<file path="src/rtl/hub75_multichain_driver.sv">
// hub75_multichain_driver: BCM scan driver for N_CHAINS parallel HUB75 chains.
// Optional checkerboard source: define HUB75_TEST_PATTERN_EN (adds ctrl_test_pattern).
//
// Ports:
//   clk, ctrl_rst (sync, active high), ctrl_en
//   ctrl_n_rows/n_cols/bitdepth/lsb_blank/brightness : config, clamped and
//     latched on leaving IDLE and at each frame boundary
//   ctrl_swap_req/ack, ctrl_frame_done : frame-synchronous buffer swap
//   mem_en/buffer/addr/bit, mem_din   : frame buffer read port (1-cycle latency)
//   disp_clk/blank/latch/addr/rgb     : panel connector outputs
module hub75_multichain_driver #(
  parameter int N_CHAINS       = 2,
  parameter int N_ROWS_MAX     = 64,
  parameter int N_COLS_MAX     = 256,
  parameter int BITDEPTH_MAX   = 8,
  parameter int CTRL_REG_WIDTH = 32,
  parameter int MEM_ADDR_WIDTH = $clog2(N_ROWS_MAX*N_COLS_MAX)-1,
  parameter int ROW_ADDR_WIDTH = $clog2(N_ROWS_MAX)-1
) (
  input  logic                          clk,
  input  logic                          ctrl_rst,
  input  logic                          ctrl_en,
  input  logic [CTRL_REG_WIDTH-1:0]     ctrl_n_rows,
  input  logic [CTRL_REG_WIDTH-1:0]     ctrl_n_cols,
  input  logic [CTRL_REG_WIDTH-1:0]     ctrl_bitdepth,
  input  logic [CTRL_REG_WIDTH-1:0]     ctrl_lsb_blank,
  input  logic [CTRL_REG_WIDTH-1:0]     ctrl_brightness,
`ifdef HUB75_TEST_PATTERN_EN
  input  logic                          ctrl_test_pattern,
`endif
  input  logic                          ctrl_swap_req,
  output logic                          ctrl_swap_ack,
  output logic                          ctrl_frame_done,
  output logic                          mem_en,
  output logic                          mem_buffer,
  output logic [MEM_ADDR_WIDTH-1:0]     mem_addr,
  output logic [$clog2(BITDEPTH_MAX)-1:0] mem_bit,
  input  logic [6*N_CHAINS-1:0]         mem_din,
  output logic                          disp_clk,
  output logic                          disp_blank,
  output logic                          disp_latch,
  output logic [ROW_ADDR_WIDTH-1:0]     disp_addr,
  output logic [6*N_CHAINS-1:0]         disp_rgb
);

  localparam int SROWS = N_ROWS_MAX / 2;
  localparam int NR_W  = $clog2(SROWS + 1);
  localparam int NC_W  = $clog2(N_COLS_MAX + 1);
  localparam int BD_W  = $clog2(BITDEPTH_MAX + 1);
  localparam int BIT_W = $clog2(BITDEPTH_MAX);
  localparam int RGB_W = 6 * N_CHAINS;
  localparam int CW    = CTRL_REG_WIDTH;
  localparam int EXT_W = CW + BITDEPTH_MAX;

  typedef enum logic [2:0] {
    S_IDLE,
    S_SHIFT,
    S_WAIT_ON,
    S_LATCH,
    S_ON
  } state_t;

  state_t r_state;

  logic [NR_W-1:0]           r_n_rows;
  logic [NC_W-1:0]           r_n_cols;
  logic [BD_W-1:0]           r_bitdepth;
  logic [CW-1:0]             r_lsb;
  logic [CW-1:0]             r_bright;

  logic [ROW_ADDR_WIDTH-1:0] r_row;
  logic [BIT_W-1:0]          r_bit;
  logic [NC_W-1:0]           r_col;
  logic [MEM_ADDR_WIDTH-1:0] r_base;
  logic                      r_phase;
  logic                      r_stop;
  logic                      r_rd;
  logic                      r_cap;
  logic [CW-1:0]             r_on_cnt;

  logic                      r_swap_ack;
  logic                      r_frame_done;
  logic                      r_mem_en;
  logic                      r_mem_buffer;
  logic [MEM_ADDR_WIDTH-1:0] r_mem_addr;
  logic [BIT_W-1:0]          r_mem_bit;
  logic                      r_disp_clk;
  logic                      r_disp_blank;
  logic                      r_disp_latch;
  logic [ROW_ADDR_WIDTH-1:0] r_disp_addr;
  logic [RGB_W-1:0]          r_disp_rgb;

  logic [NR_W-1:0]  w_nrows_c;
  logic [NC_W-1:0]  w_ncols_c;
  logic [BD_W-1:0]  w_bd_c;
  logic             w_cfg_ok;
  logic [EXT_W-1:0] w_sh_ext;
  logic [CW-1:0]    w_sh;
  logic [CW-1:0]    w_dim;
  logic [CW-1:0]    w_on;
  logic             w_last_bit;
  logic             w_last_row;
  logic             w_frame_end;
  logic             w_col_end;
  logic [RGB_W-1:0] w_pix;
  logic             w_rd_en;

  assign w_nrows_c = (ctrl_n_rows > CW'(SROWS)) ?
                     NR_W'(SROWS) : ctrl_n_rows[NR_W-1:0];
  assign w_ncols_c = (ctrl_n_cols > CW'(N_COLS_MAX)) ?
                     NC_W'(N_COLS_MAX) : ctrl_n_cols[NC_W-1:0];
  assign w_bd_c    = (ctrl_bitdepth > CW'(BITDEPTH_MAX)) ?
                     BD_W'(BITDEPTH_MAX) : ctrl_bitdepth[BD_W-1:0];
  assign w_cfg_ok  = (w_nrows_c != '0) && (w_ncols_c != '0) &&
                     (w_bd_c != '0);

  // On-time: lsb << bit saturating at CW bits, then dimmed, floor of 1.
  always_comb begin
    w_sh_ext = {{BITDEPTH_MAX{1'b0}}, r_lsb} << r_bit;
    w_sh     = (|w_sh_ext[EXT_W-1:CW]) ? '1 : w_sh_ext[CW-1:0];
    w_dim    = w_sh >> r_bright;
    w_on     = (w_dim == '0) ? CW'(1) : w_dim;
  end

  assign w_last_bit  = (BD_W'(r_bit) == r_bitdepth - BD_W'(1));
  assign w_last_row  = (NR_W'(r_row) == r_n_rows - NR_W'(1));
  assign w_frame_end = w_last_bit && w_last_row;
  assign w_col_end   = (r_col == r_n_cols);

`ifdef HUB75_TEST_PATTERN_EN
  logic r_rd_c0;
  assign w_pix   = ctrl_test_pattern ?
                   {RGB_W{r_rd_c0 ^ r_row[0]}} : mem_din;
  assign w_rd_en = ~ctrl_test_pattern;
`else
  assign w_pix   = mem_din;
  assign w_rd_en = 1'b1;
`endif

  always_ff @(posedge clk) begin
    if (ctrl_rst) begin
      r_state      <= S_IDLE;
      r_n_rows     <= '0;
      r_n_cols     <= '0;
      r_bitdepth   <= '0;
      r_lsb        <= '0;
      r_bright     <= '0;
      r_row        <= '0;
      r_bit        <= '0;
      r_col        <= '0;
      r_base       <= '0;
      r_phase      <= 1'b0;
      r_stop       <= 1'b0;
      r_rd         <= 1'b0;
      r_cap        <= 1'b0;
      r_on_cnt     <= '0;
      r_swap_ack   <= 1'b0;
      r_frame_done <= 1'b0;
      r_mem_en     <= 1'b0;
      r_mem_buffer <= 1'b0;
      r_mem_addr   <= '0;
      r_mem_bit    <= '0;
      r_disp_clk   <= 1'b0;
      r_disp_blank <= 1'b1;
      r_disp_latch <= 1'b0;
      r_disp_addr  <= '0;
      r_disp_rgb   <= '0;
    end else begin
      r_swap_ack   <= 1'b0;
      r_frame_done <= 1'b0;
      r_mem_en     <= 1'b0;
      r_rd         <= 1'b0;
      // Read data arrives one cycle after the read cycle.
      r_cap        <= r_rd;
      if (r_cap) r_disp_rgb <= w_pix;

      // Running on-time of the last latched plane; panel goes dark at 0.
      if (r_on_cnt > CW'(1)) begin
        r_on_cnt <= r_on_cnt - CW'(1);
      end else if (r_on_cnt == CW'(1)) begin
        r_on_cnt     <= '0;
        r_disp_blank <= 1'b1;
      end

      unique case (r_state)
        S_IDLE: begin
          r_disp_blank <= 1'b1;
          r_disp_clk   <= 1'b0;
          r_disp_latch <= 1'b0;
          if (ctrl_en && w_cfg_ok) begin
            r_n_rows   <= w_nrows_c;
            r_n_cols   <= w_ncols_c;
            r_bitdepth <= w_bd_c;
            r_lsb      <= ctrl_lsb_blank;
            r_bright   <= ctrl_brightness;
            r_row      <= '0;
            r_bit      <= '0;
            r_col      <= '0;
            r_base     <= '0;
            r_phase    <= 1'b0;
            r_stop     <= 1'b0;
            r_state    <= S_SHIFT;
          end
        end

        // Phase A issues a read, phase B raises disp_clk for the column
        // captured one step earlier, so rgb changes on the falling edge.
        // One trailing A/B pair clocks the final column.
        S_SHIFT: begin
          r_phase <= ~r_phase;
          if (!r_phase) begin
            r_disp_clk <= 1'b0;
            if (!w_col_end) begin
              r_rd       <= 1'b1;
              r_mem_en   <= w_rd_en;
              r_mem_addr <= r_base + MEM_ADDR_WIDTH'(r_col);
              r_mem_bit  <= r_bit;
`ifdef HUB75_TEST_PATTERN_EN
              r_rd_c0    <= r_col[0];
`endif
            end
          end else begin
            r_disp_clk <= (r_col != '0);
            if (w_col_end) begin
              r_col   <= '0;
              r_state <= S_WAIT_ON;
            end else begin
              r_col <= r_col + NC_W'(1);
            end
          end
        end

        S_WAIT_ON: begin
          r_disp_clk <= 1'b0;
          if (r_on_cnt == '0) begin
            r_state <= r_stop ? S_IDLE : S_LATCH;
          end
        end

        S_LATCH: begin
          r_phase <= ~r_phase;
          if (!r_phase) begin
            r_disp_blank <= 1'b1;
          end else begin
            r_disp_latch <= 1'b1;
            r_disp_addr  <= r_row;
            r_state      <= S_ON;
          end
        end

        S_ON: begin
          r_disp_latch <= 1'b0;
          r_disp_blank <= 1'b0;
          r_on_cnt     <= w_on;
          if (w_frame_end) begin
            r_frame_done <= 1'b1;
            if (ctrl_swap_req) begin
              r_mem_buffer <= ~r_mem_buffer;
              r_swap_ack   <= 1'b1;
            end
            r_n_rows   <= w_nrows_c;
            r_n_cols   <= w_ncols_c;
            r_bitdepth <= w_bd_c;
            r_lsb      <= ctrl_lsb_blank;
            r_bright   <= ctrl_brightness;
            r_row      <= '0;
            r_bit      <= '0;
            r_base     <= '0;
          end else if (w_last_bit) begin
            r_bit  <= '0;
            r_row  <= r_row + ROW_ADDR_WIDTH'(1);
            r_base <= r_base + MEM_ADDR_WIDTH'(r_n_cols);
          end else begin
            r_bit <= r_bit + BIT_W'(1);
          end
          // Let this plane's on-time run out before parking in IDLE.
          if (!ctrl_en || (w_frame_end && !w_cfg_ok)) begin
            r_stop  <= 1'b1;
            r_state <= S_WAIT_ON;
          end else begin
            r_state <= S_SHIFT;
          end
        end

        default: r_state <= S_IDLE;
      endcase
    end
  end

  assign ctrl_swap_ack   = r_swap_ack;
  assign ctrl_frame_done = r_frame_done;
  assign mem_en          = r_mem_en;
  assign mem_buffer      = r_mem_buffer;
  assign mem_addr        = r_mem_addr;
  assign mem_bit         = r_mem_bit;
  assign disp_clk        = r_disp_clk;
  assign disp_blank      = r_disp_blank;
  assign disp_latch      = r_disp_latch;
  assign disp_addr       = r_disp_addr;
  assign disp_rgb        = r_disp_rgb;

endmodule
</file>
<file path="config.mk">
export PLATFORM = ihp-sg13g2
export DESIGN_NAME = hub75_multichain_driver
export DESIGN_NICKNAME = d
export VERILOG_FILES = /design/src/rtl/hub75_multichain_driver.sv
export SDC_FILE = /design/constraint.sdc
export NUM_CORES = 1
export LEC_CHECK = 0
export ABC_CLOCK_PERIOD_IN_PS = 6200
export BUFFER_PORTS_ARGS = -buffer_cell sg13g2_buf_2
export CAP_MARGIN = 5
export CORE_MARGIN = 20
export CORE_UTILIZATION = 47
export CTS_CLUSTER_DIAMETER = 40
export DETAILED_ROUTE_END_ITERATION = 8
export GPL_TIMING_DRIVEN = 0
export HOLD_SLACK_MARGIN = 0.15
export PLACE_DENSITY = 0.77
export SLEW_MARGIN = 20
export SYNTH_ARGS = -nofsm -noshare
export SYNTH_HDL_FRONTEND = slang
export SYNTH_SLANG_ARGS = --single-unit
</file>
<file path="constraint.sdc">
create_clock -name clk -period 6.2 [get_ports clk]
set_clock_uncertainty 0.2 [all_clocks]
set_input_delay 0.31 -clock clk [delete_from_list [all_inputs] [get_ports clk]]
set_output_delay 0.31 -clock clk [all_outputs]
set_load 0.05 [all_outputs]
</file>
Word-level counts from Yosys, hierarchy flattened. Index checks and enable logic that the tools add are counted.

Logic and storage cells: 162. Bits in registers: 191. Bits of input ports: 176. Output and inout bits: 40.

Magnitude comparators: 4. Reductions and logical operators: 39. Multiplexer cells: 62. Add/subtract/negate cells: 8. Bitwise operators: 6. Shift operators: 2. Eq/ne operators: 16.

Operators with widths (count): 32-bit 2-to-1 mux (9); 32-bit case mux with 2 select lines (2); 32-bit zero test (2); 9-bit 2-to-1 mux (6); 32-bit by 3-bit << shifter with 40-bit output (1); 13-bit 2-to-1 mux (3); 9-bit case mux with 2 select lines (2); 32-bit by 1-bit equality test with 1-bit output (second input constant) (1); 32-bit by 1-bit greater-than comparator with 1-bit output (second input constant) (1); 32-bit by 4-bit greater-than comparator with 1-bit output (second input constant) (1); 32-bit by 6-bit greater-than comparator with 1-bit output (second input constant) (1); 32-bit by 9-bit greater-than comparator with 1-bit output (second input constant) (1); 32-bit by 32-bit >> shifter with 32-bit output (1); 32-bit by 1-bit subtractor with 32-bit output (second input constant) (1); 13-bit by 9-bit adder with 13-bit output (2); 13-bit case mux with 2 select lines (1); 3-bit 2-to-1 mux (8); 6-bit 2-to-1 mux (3); 3-bit AND reduction (6); 9-bit nonzero test (2); 5-bit 2-to-1 mux (3); 3-bit case mux with 5 select lines (1); 2-bit inequality test (second input constant) (7); 4-bit 2-to-1 mux (3); other kinds (34) (69).

Logic depth before layout (Yosys ltp). Gate-level depths: netlist (run 1).

Depth after elaboration: 10. Mapped depth: 17. Mapped depth without buffers: 11.

Worst setup path before layout (run 1). No wires, ideal clock.

Kind: reg-to-reg. Start: register r_bit[2]. End: register r_on_cnt[0]. Data required time: 5871 ps. Buffers on the path: 4. Setup time: 129 ps. Path slack: 3960 ps. Cell stages (with the launch flop): 16. Clock period less this slack: 2240 ps. Arrival: 1911 ps. Cells stage by stage: dfrbpq_1 -> buf_16 -> buf_16 -> mux2_2 -> buf_4 -> mux4_1 -> mux2_1 -> nand2b_1 -> nand3_1 -> buf_2 -> a21oi_1 -> a221oi_1 -> nand3b_1 -> or4_1 -> or4_1 -> o21ai_1.

Cells in the longest elaborated chain, start to end: 7.

RTL lines: start: declaration (line 72) `logic [BIT_W-1:0] r_bit;`; start signal: assignment (line 274) `r_bit <= r_bit + BIT_W'(1);`; 32-bit by 3-bit << shifter with 40-bit output (*) (line 119) `w_sh_ext = {{BITDEPTH_MAX{1'b0}}, r_lsb} << r_bit;`; 8-bit OR reduction (line 120) `w_sh = (|w_sh_ext[EXT_W-1:CW]) ? '1 : w_sh_ext[CW-1:0];`; 32-bit 2-to-1 mux (*) (line 120); 32-bit by 32-bit >> shifter with 32-bit output (*) (line 121) `w_dim = w_sh >> r_bright;`; 32-bit zero test (line 122) `w_on = (w_dim == '0) ? CW'(1) : w_dim;`; 32-bit 2-to-1 mux (*) (line 122); 32-bit 2-to-1 mux (*) (line 185) `unique case (r_state)`; end signal: assignment (line 179) `r_on_cnt <= r_on_cnt - CW'(1);`; end signal: assignment (line 254) `r_on_cnt <= w_on;`; end: declaration (line 79) `logic [CW-1:0] r_on_cnt;`.

Mark *: on every way between the ends. The rest lies on a longest branch, timed or not. A chain may end at the register's enable or synchronous reset.

Worst setup path in the final report (run 1).
Start: register r_bit[1]. End: register r_n_rows[4].

Cells in the longest elaborated chain, start to end: 4.

RTL lines: 3-bit by 4-bit equality test with 1-bit output (line 125) `assign w_last_bit = (BD_W'(r_bit) == r_bitdepth - BD_W'(1));`; 1-bit logical AND (line 127) `assign w_frame_end = w_last_bit && w_last_row;`; 2-bit inequality test (no line); 3-bit AND reduction (no line); end signal: assignment (line 191) `r_n_rows <= w_nrows_c;`; end signal: assignment (line 261) `r_n_rows <= w_nrows_c;`; end: declaration (line 65) `logic [NR_W-1:0] r_n_rows;`.

No other way between the ends.

==> results.yml, run 1 <==
global_route:
  grt_pass1_vias: 16500
  grt_max_degree: 17
  grt_pass1_wl_um: 120000
  grt_overflow: 0
  grt_antenna_before_repair: 0
  grtUsageTotal_pct: 13.3
placement:
  dpl.cell_count: 2364
  dp_hpwl_um: 58300
  port_buffers: 214
  place_area_um2: 31100
  gp_congestion: 0.649
detailed_routing:
  drc: 0
  drt_pass1_iterations: 5
  drt_wl_total_um: 79400
  vias: 16800
  detail-route-antenna-nets: 0
  drt-initial-drc-count: 1546
  vias_per_cell: 6.47
  post_drt_wl_per_cell_um: 30.6
final_layout:
  fill_cells: 2728
  regArea_um2: 9360
  diodes: 0
  fin_cells: 2597
  final_cell_area_um2: 35600
  final_nets: 2774
  area.growth.synth_to_final_pct: 31.8
  drive_gt1_share_pct: 15.0
  multiInputGateArea_um2: 14900
die:
  io_pins: 216
  die_w_um: 280
  die_y_um: 280
  tap_cells: 0
  core_um2: 56100
  dieArea_um2: 78200
  start_util_pct: 48.1
  num_rows: 62
yosys:
  yosys_warnings: 1
  avgSynthCellArea_um2: 14.6
  syn_area_um2: 27000
  synth_top_area_share_pct: 34.7
  yosysSeqAreaShare_pct: 34.7
  yosys.area_share.xor_xnor_pct: 3.82
  synth_mux_area_share_pct: 11.8
  yosys.area.top_type: "dfrbpq_1"
  synth_ff_type: "dfrbpq_1"
  synth_comb_area_leader: "simple AND/OR/NAND/NOR gates"
  synth-simple-area-share_pct: 26.0
  syn_inst: 1854
  synth_cell_types: 43
  synth.area.top_cells: "dfrbpq_1, nand2_1, a21oi_1"
  yosys_register_bits: 191
  synth_compound_area_share_pct: 13.7
  synth_common_cells: "nand2_1, dfrbpq_1, a21oi_1"
  synth.most_common_cell: "nand2_1"
run_status:
  outcome: "finished with violations"
  violations: "fanout limit"
cts:
  clk_pin_slew_ns: 0.04
  clk_latency_ns: 0.38
  cts-root-buf: "buf_8"
  cts_buffer_depth: 3
  numCtsBuffers: 49
  cts_tree: "done"
  cts_htree_levels: 5
  cts_resized: 0
  clock-sinks: 191
  post-cts-setup-buffers: 0
worst_setup_path:
  slowest_delay_ns: 0.42
  required_ns: 6.26
  start_kind: "register"
  path_class: "reg -> reg"
  path_cells: "buf_8, buf_16, buf_1, buf_16, buf_1, buf_8, buf_1, xnor2_1, nand3_1, o21ai_1, nand2_1, or4_1, buf_2, a21oi_1, buf_2, buf_2, buf_1, nand3_1, dlygate4sd3_1, a21oi_1, dlygate4sd3_1"
  rr_endpoint: "r_n_rows[4]"
  critPathCapture: "r_n_rows[4]"
  crit_path_frequent_cell: "buf_1"
  slowest_stage: "dlygate4sd3_1"
  cp-startpoint: "r_bit[1]"
  endpoint_kind: "register"
  reg2reg_slack_ns: 2.12
  rr_worst_depth: 21
  path_max_fanout: 8
  arrival_ns: 4.14
  rr_startpoint: "r_bit[1]"
sta:
  slew_violations: 0
  fmaxAchievable_ghz: 0.245
  finalCritPeriodShare_pct: 65.8
  final.min_clock_period_ns: 4.08
  finalSetupTns_ns: 0
  drv_fanout: 1
  rsz0062_at_grt: "false"
  setup_viol_count_final: 0
  slew_headroom_pct: 82.3
  tightest_slew_ns: 0.443
  hold_viol: 0
power:
  ir_drop_uv: 6280
  power_density_nw_per_um2: 139
  p_leak_nw: 1560
min_path:
  hold_path_class: "reg -> reg"
run:
  max_cap_viol_count: 0
==> kinds of logic after synthesis <==
family | after synthesis
DFF | 191
and+or+nand+nor | 809
xor gates and xnor gates | 71
muxes | 130
buffers and inverters | 277
AOI/OAI and AO/OA | 375
other | 1
==> through the flow <==
step           setup WS (ns)  util, %  power, mW  hold slack, ns
5_1_grt                 1.96     63.4       5.13           0.167
3_5_place_dp            2.44     55.4       3.58          0.0902
4_1_cts                 2.24     63.4       4.86           0.151
2_1_floorplan           3.96        -       3.12          0.0773
3_3_place_gp            3.60     54.0       3.47          0.0848
6_report                2.12     63.4       4.93           0.142
==> area by class of cell <==
class / instances / share of cell area [%]
inverters: 41 / 0.678
clock inverters: 1 / 0.0153
multi-input cells: 1385 / 42.0
clock buffers: 49 / 4.23
repair buffers: 503 / 16.0
tie cells: 191 / 3.89
plain buffers: 236 / 6.91
flip-flops and latches: 191 / 26.3
==> cell usage in the layout (no fill, tap or decap), types with 19 or more instances in the layout <==
cell type,count
a21oi_1,176
xor2_1,21
dlygate4sd3_1,183
nor3_1,49
tiehi,191
buf_16,23
nor2b_1,22
nand2b_1,47
buf_2,266
o21ai_1,107
buf_8,46
dfrbpq_1,191
mux2_1,77
xnor2_1,50
buf_1,246
a22oi_1,42
nor4_1,48
nand2_1,272
and2_1,40
nand3_1,67
or2_1,19
mux4_1,41
nand4_1,20
a221oi_1,20
a21o_1,29
buf_4,24
inv_1,38
nor2_1,155
==> report_power, final <==
group	total (mW)	internal [mW]	switching, mW
combinational	1.77	0.771	0.994
sequential	1.99	1.92	0.0686
clock	1.18	0.767	0.414
total	4.93	3.45	1.48
==> routing by layer <==
metal   up-vias  part of all wire, %  track usage (%)  routed length [um]
Metal5        -                 0.17           0.0310                 135
Metal4       18                  9.7             1.59                7690
Metal3      986                   42             19.9               33600
Metal2     7908                   48             33.2               38000
Metal1     7883                    -                -                   -
==> critical path: cells and delay by family, from the launching register on <==
kind                   cells  cell delay (ns)
buffers and inverters     13             2.59
AND/OR/NAND/NOR            4             0.55
XOR/XNOR                   1             0.18
AO/OA/AOI/OAI              3             0.24
flip-flops                 1             0.19
==> timing repair <==
| item | 4_1_cts | 5_1_grt |
|---|---|---|
| hold buffers | 183 | 0 |
| endpoints found under the hold margin | 127 | 0 |
| endpoints found under the setup margin | 0 | 0 |
==> worst min path at each step <==
stage,start,endpoint,slack [ns],cells past startpoint
floorplan,r_bright[14],r_bright[14],0.08,2
global placement,mem_addr[4],mem_addr[4],0.08,2
detailed placement,r_bright[29],r_bright[29],0.09,2
CTS,r_lsb[14],r_lsb[14],0.15,2
global route,mem_addr[10],mem_addr[10],0.17,2
finish,mem_en,r_cap,0.14,1
==> state kept, by name, summed over array words and instances, names as in the netlist, 3 cells and up <==
register and flops:
r_col 9, r_n_rows 6, r_row 5, r_state 3
disp_rgb 12, r_n_cols 9, r_bitdepth 4, r_bright 32
disp_addr 5, mem_addr 13, r_bit 3, r_on_cnt 32
r_base 13, mem_bit 3, r_lsb 32
Note: power is estimated with default switching activity, not from simulation.
==> run 2: changes to the inputs <==
--- a/config.mk
+++ b/config.mk
@@ -5,7 +5,7 @@
 export SDC_FILE = /design/constraint.sdc
 export NUM_CORES = 1
 export LEC_CHECK = 0
-export ABC_CLOCK_PERIOD_IN_PS = 6200
+export ABC_CLOCK_PERIOD_IN_PS = 3900
 export BUFFER_PORTS_ARGS = -buffer_cell sg13g2_buf_2
 export CAP_MARGIN = 5
 export CORE_MARGIN = 20
==> constraint.sdc (replaced) <==
create_clock -name clk -period 3.9 [get_ports clk]
set_clock_uncertainty 0.2 [all_clocks]
set_input_delay 0.195 -clock clk [delete_from_list [all_inputs] [get_ports clk]]
set_output_delay 0.195 -clock clk [all_outputs]
set_load 0.05 [all_outputs]
==> run 2 against run 1 <==
The run still ends with fanout limit unresolved. Setup slack lost 1.9 ns. Core utilization is 1.0 points higher. Critical path depth shrank 4. Cell count increased by 1.3%. Critical path type unchanged. Routed wire length is 4.0% higher. Sequential cell count is the same. Fmax grew 9.8%. Clock power increased by 60%. Total power increased by 60%. Largest power group unchanged. Clock-buffer cell count did not move. Non-clock buffer count grew 34. Combinational power is 60% higher.
==> results.yml, run 2 (synthesized netlist as in run 1, its figures left out) <==
final_layout:
  final_cell_area_um2: 36200
  postLayoutCoreUtil_pct: 64.4
  diodes: 0
  drive_gt1_share_pct: 15.1
  final_nets: 2808
  area.growth.synth_to_final_pct: 33.9
  final_cell_mix: "buf_2, nand2_1, buf_1"
  reg_top3: "r_bright: 32 flops, r_lsb: 32 flops, r_on_cnt: 32 flops"
power:
  report.power.total_mw: 7.88
  p_leak_nw: 1540
  ir_drop_uv: 9970
  power_density_nw_per_um2: 218
detailed_routing:
  drt-initial-drc-count: 1565
  vias: 17200
  vias_per_cell: 6.55
  drt_pass1_iterations: 5
  detail-route-antenna-nets: 0
  post_drt_wl_per_cell_um: 31.4
  drt_wl_total_um: 82600
  drc: 0
cts:
  clock-sinks: 191
  post-cts-setup-buffers: 0
  cts_htree_levels: 5
  cts-root-buf: "buf_8"
  cts_buffer_depth: 3
  clk_latency_ns: 0.38
  cts_tree: "done"
  clk_pin_slew_ns: 0.03
  numCtsBuffers: 49
die:
  die_y_um: 280
  die_w_um: 280
  tap_cells: 0
  core_um2: 56100
  dieArea_um2: 78200
  io_pins: 216
  num_rows: 62
  start_util_pct: 48.1
sta:
  drv_fanout: 1
  rsz0062_at_grt: "false"
  fmaxAchievable_ghz: 0.269
  hold_viol: 0
  finalCritPeriodShare_pct: 95.3
  tightest_slew_ns: 0.446
  slew_violations: 0
  finalSetupTns_ns: 0
  slew_headroom_pct: 82.2
  final.min_clock_period_ns: 3.72
  setup_viol_count_final: 0
global_route:
  grt_overflow: 0
  use_metal3_pct: 20.2
  grt_max_degree: 17
  grtUsageTotal_pct: 13.8
  grt_pass1_wl_um: 124000
  grt_pass1_vias: 16800
  top_usage_layer: "Metal2"
  grt_antenna_before_repair: 0
  metal4_usage_pct: 2.19
  grt_use_metal2_pct: 34.5
placement:
  place_area_um2: 31100
  dp_hpwl_um: 58300
  port_buffers: 214
  gp_congestion: 0.649
run_status:
  outcome: "finished with violations"
  violations: "fanout limit"
worst_setup_path:
  rr_endpoint: "r_on_cnt[0]"
  path_max_fanout: 8
  start_kind: "register"
  reg2reg_slack_ns: 0.18
  path_class: "reg -> reg"
  endpoint_kind: "register"
  rr_startpoint: "r_bit[0]"
  cp-startpoint: "r_bit[0]"
  rr_worst_depth: 17
  arrival_ns: 3.77
  critPathCapture: "r_on_cnt[0]"
  required_ns: 3.95
min_path:
  hold_path_class: "reg -> reg"
run:
  max_cap_viol_count: 0
-- run 2: report_power, final --
part / internal (mW) / switching, mW
Combinational: 1.24 / 1.60
Clock: 1.22 / 0.664
Sequential: 3.05 / 0.111
Total: 5.51 / 2.37
-- run 2: worst min path at each step --
stage	start	end	slack, ns	cells past startpoint
after floorplan	r_bright[14]	r_bright[14]	0.08	2
after global placement	mem_addr[4]	mem_addr[4]	0.08	2
after detailed placement	r_bright[29]	r_bright[29]	0.09	2
after CTS	ctrl_lsb_blank[19]	r_lsb[19]	0.15	4
after global routing	ctrl_brightness[3]	r_bright[3]	0.16	4
final	mem_en	r_cap	0.14	1
-- run 2: what timing repair did --
item / 4_1_cts / 5_1_grt
hold buffers: 217 / 0
resized for setup: 0 / 6
setup endpoints to repair: 0 / 29
hold endpoints to repair: 132 / 0
-- run 2: worst max-delay path: stages (launching register included) --
cell and delay [ns]:
dfrbpq_1 0.19, buf_8 0.08, buf_1 0.25, buf_4 0.19
buf_2 0.19, buf_4 0.16, buf_1 0.19, buf_2 0.16
buf_1 0.24, buf_2 0.18, buf_1 0.27, mux2_1 0.24
mux2_1 0.13, o21ai_1 0.09, nand4_1 0.29, or4_1 0.27
or4_1 0.19, o21ai_1 0.08
-- run 2: layer usage --
layer / vias to the layer above / part of all wire (%) / wire length, um
Metal2: 8090 / 47 / 38700
Metal5: - / 0.12 / 100
Metal3: 1170 / 42 / 34400
Metal4: 32 / 11 / 9440
Metal1: 7937 / - / -
-- run 2: layout make-up --
cell class / count / area (um2)
Timing Repair Buffer: 537 / 6270
Inverter: 41 / 241
Fill cell: 2662 / 20000
Tie cell: 191 / 1390
Multi-Input combinational cell: 1385 / 14900
Clock buffer: 49 / 1500
Sequential cell: 191 / 9360
Clock inverter: 1 / 5.44
Buffer: 236 / 2460
-- run 2: metrics by stage --
step                setup WS (ns)  instances  hold slack [ns]
global placement             1.30       2258           0.0848
finish                      0.185       2631            0.140
CTS                        0.0240       2631            0.150
detailed placement          0.137       2364           0.0902
floorplan                    1.66       2044           0.0773
global route               0.0660       2631            0.156
==> run 3: changes to the inputs <==
--- a/config.mk
+++ b/config.mk
@@ -8,13 +8,15 @@
 export ABC_CLOCK_PERIOD_IN_PS = 3900
 export BUFFER_PORTS_ARGS = -buffer_cell sg13g2_buf_2
 export CAP_MARGIN = 5
+export CELL_PAD_IN_SITES_DETAIL_PLACEMENT = 0
+export CELL_PAD_IN_SITES_GLOBAL_PLACEMENT = 1
 export CORE_MARGIN = 20
 export CORE_UTILIZATION = 47
-export CTS_CLUSTER_DIAMETER = 40
+export CTS_CLUSTER_DIAMETER = 60
 export DETAILED_ROUTE_END_ITERATION = 8
 export GPL_TIMING_DRIVEN = 0
 export HOLD_SLACK_MARGIN = 0.15
-export PLACE_DENSITY = 0.77
+export PLACE_DENSITY = 0.93
 export SLEW_MARGIN = 20
 export SYNTH_ARGS = -nofsm -noshare
 export SYNTH_HDL_FRONTEND = slang
==> run 3 against run 2 <==
Sequential power hardly changed. Fmax down 0.76%. Highest routed layer unchanged. Clock power barely moved. Via count down 2.7%. The flow still finishes with violations (fanout limit). Critical path depth stayed put.
==> results.yml, run 3 (synthesized netlist as in run 1, its figures left out) <==
cts:
  cts_tree: "done"
  clk_latency_ns: 0.38
  cts_buffer_depth: 3
  numCtsBuffers: 49
  cts-root-buf: "buf_8"
  cts_htree_levels: 5
  clock-sinks: 191
  clk_pin_slew_ns: 0.03
detailed_routing:
  drt-initial-drc-count: 1289
  drt_wl_total_um: 79100
  vias_per_cell: 6.34
  drt_pass1_iterations: 4
  detail-route-antenna-nets: 0
  drc: 0
  vias: 16800
  post_drt_wl_per_cell_um: 29.9
sta:
  finalCritPeriodShare_pct: 96.0
  slew_violations: 0
  fmaxAchievable_ghz: 0.267
  setup_ws_ns: 0.157
  slew_headroom_pct: 83.3
  rsz0062_at_grt: "false"
  holdWs_ns: 0.148
  final.min_clock_period_ns: 3.74
  finalSetupTns_ns: 0
  setup_viol_count_final: 0
  drv_fanout: 1
  hold_viol: 0
  tightest_slew_ns: 0.419
power:
  p_sw_mw: 2.33
  report.power.total_mw: 7.85
  p_clk_share_pct: 23.9
  p_sw_share_pct: 29.7
  p_seq_share_pct: 40.2
  power_density_nw_per_um2: 216
  intPower_mw: 5.51
  p_leak_nw: 1530
  ir_drop_uv: 10500
  combPwrFrac_pct: 35.9
final_layout:
  reg_top3: "r_bright: 32 flops, r_lsb: 32 flops, r_on_cnt: 32 flops"
  area.growth.synth_to_final_pct: 34.7
  final_nets: 2821
  postLayoutCoreUtil_pct: 64.8
  fin_cells: 2644
  final_cell_area_um2: 36400
  final_common_cell: "nand2_1"
  drive_gt1_share_pct: 14.9
  fill_cells: 2686
  final_cell_mix: "nand2_1, buf_2, buf_1"
  diodes: 0
worst_setup_path:
  path_max_fanout: 8
  required_ns: 3.95
  start_kind: "register"
  endpoint_kind: "register"
  path_class: "reg -> reg"
  arrival_ns: 3.79
die:
  start_util_pct: 48.1
  die_w_um: 280
  core_um2: 56100
  dieArea_um2: 78200
  tap_cells: 0
  die_y_um: 280
  num_rows: 62
  io_pins: 216
placement:
  dp_hpwl_um: 58500
  place_area_um2: 31100
  dpl.cell_count: 2364
  dp_slack_ns: 0.0675
  gp_congestion: 0.640
  port_buffers: 214
run_status:
  violations: "fanout limit"
  outcome: "finished with violations"
global_route:
  grtUsageTotal_pct: 13.1
  grt_max_degree: 17
  grt_antenna_before_repair: 0
  grt_pass1_vias: 16600
  grt_overflow: 0
  grt_pass1_wl_um: 120000
min_path:
  hold_path_class: "reg -> reg"
run:
  max_cap_viol_count: 0
run 3: changes by cell type in the layout (fill, tap and decap cells not counted):
cell and delta:
buf_1 +1, buf_2 -1, dlygate4sd3_1 +13
run 3: worst max-delay path, cell delays in order, from the launching register on:
cell and delay, ns:
dfrbpq_1 0.19, buf_8 0.08, buf_1 0.25, buf_4 0.19
buf_2 0.19, buf_4 0.16, buf_1 0.19, buf_2 0.16
buf_1 0.24, buf_2 0.18, buf_1 0.27, mux2_1 0.24
mux2_1 0.13, o21ai_1 0.09, nand4_1 0.29, or4_1 0.26
or4_1 0.20, o21ai_1 0.10
run 3: what timing repair did:
action,in CTS,in global routing
setup buffers,0,0
gates resized for setup,0,5
endpoints found under the setup margin,0,30
hold endpoints to repair,132,0
hold buffers,230,0
run 3: power groups by stage:
stage	clock, mW	sequential, mW	combinational (mW)
6_report	1.88	3.15	2.82
3_5_place_dp	0	3.17	2.52
2_1_floorplan	0	3.17	1.78
4_1_cts	1.88	3.15	2.71
3_3_place_gp	0	3.16	2.36
5_1_grt	1.97	3.17	3.03
run 3: cell type report:
class	count	area, um2	area share (%)
repair buffers	550	6480	17.8
flip-flops and latches	191	9360	25.7
clock inverters	1	5.44	0.0150
inverters	41	241	0.664
clock buffers	49	1500	4.14
multi-input cells	1385	14900	41.1
tie cells	191	1390	3.81
plain buffers	236	2460	6.77
run 3: final timing paths:
check                  from           to  slack, ns  cells after the start
setup / recovery   r_bit[0]  r_on_cnt[0]       0.16                     17
hold / removal    r_lsb[30]    r_lsb[30]       0.15                      2
setup reg to reg   r_bit[0]  r_on_cnt[0]       0.16                     17
hold reg to reg   r_lsb[30]    r_lsb[30]       0.15                      2
run 3: routing by layer:
layer   wire (um)  vias up  track usage (%)
Metal2      38600     7852             32.6
Metal3      34000      926             20.3
Metal4       6510        6             1.02
Metal1          -     7974                -
Metal5          6        -                0
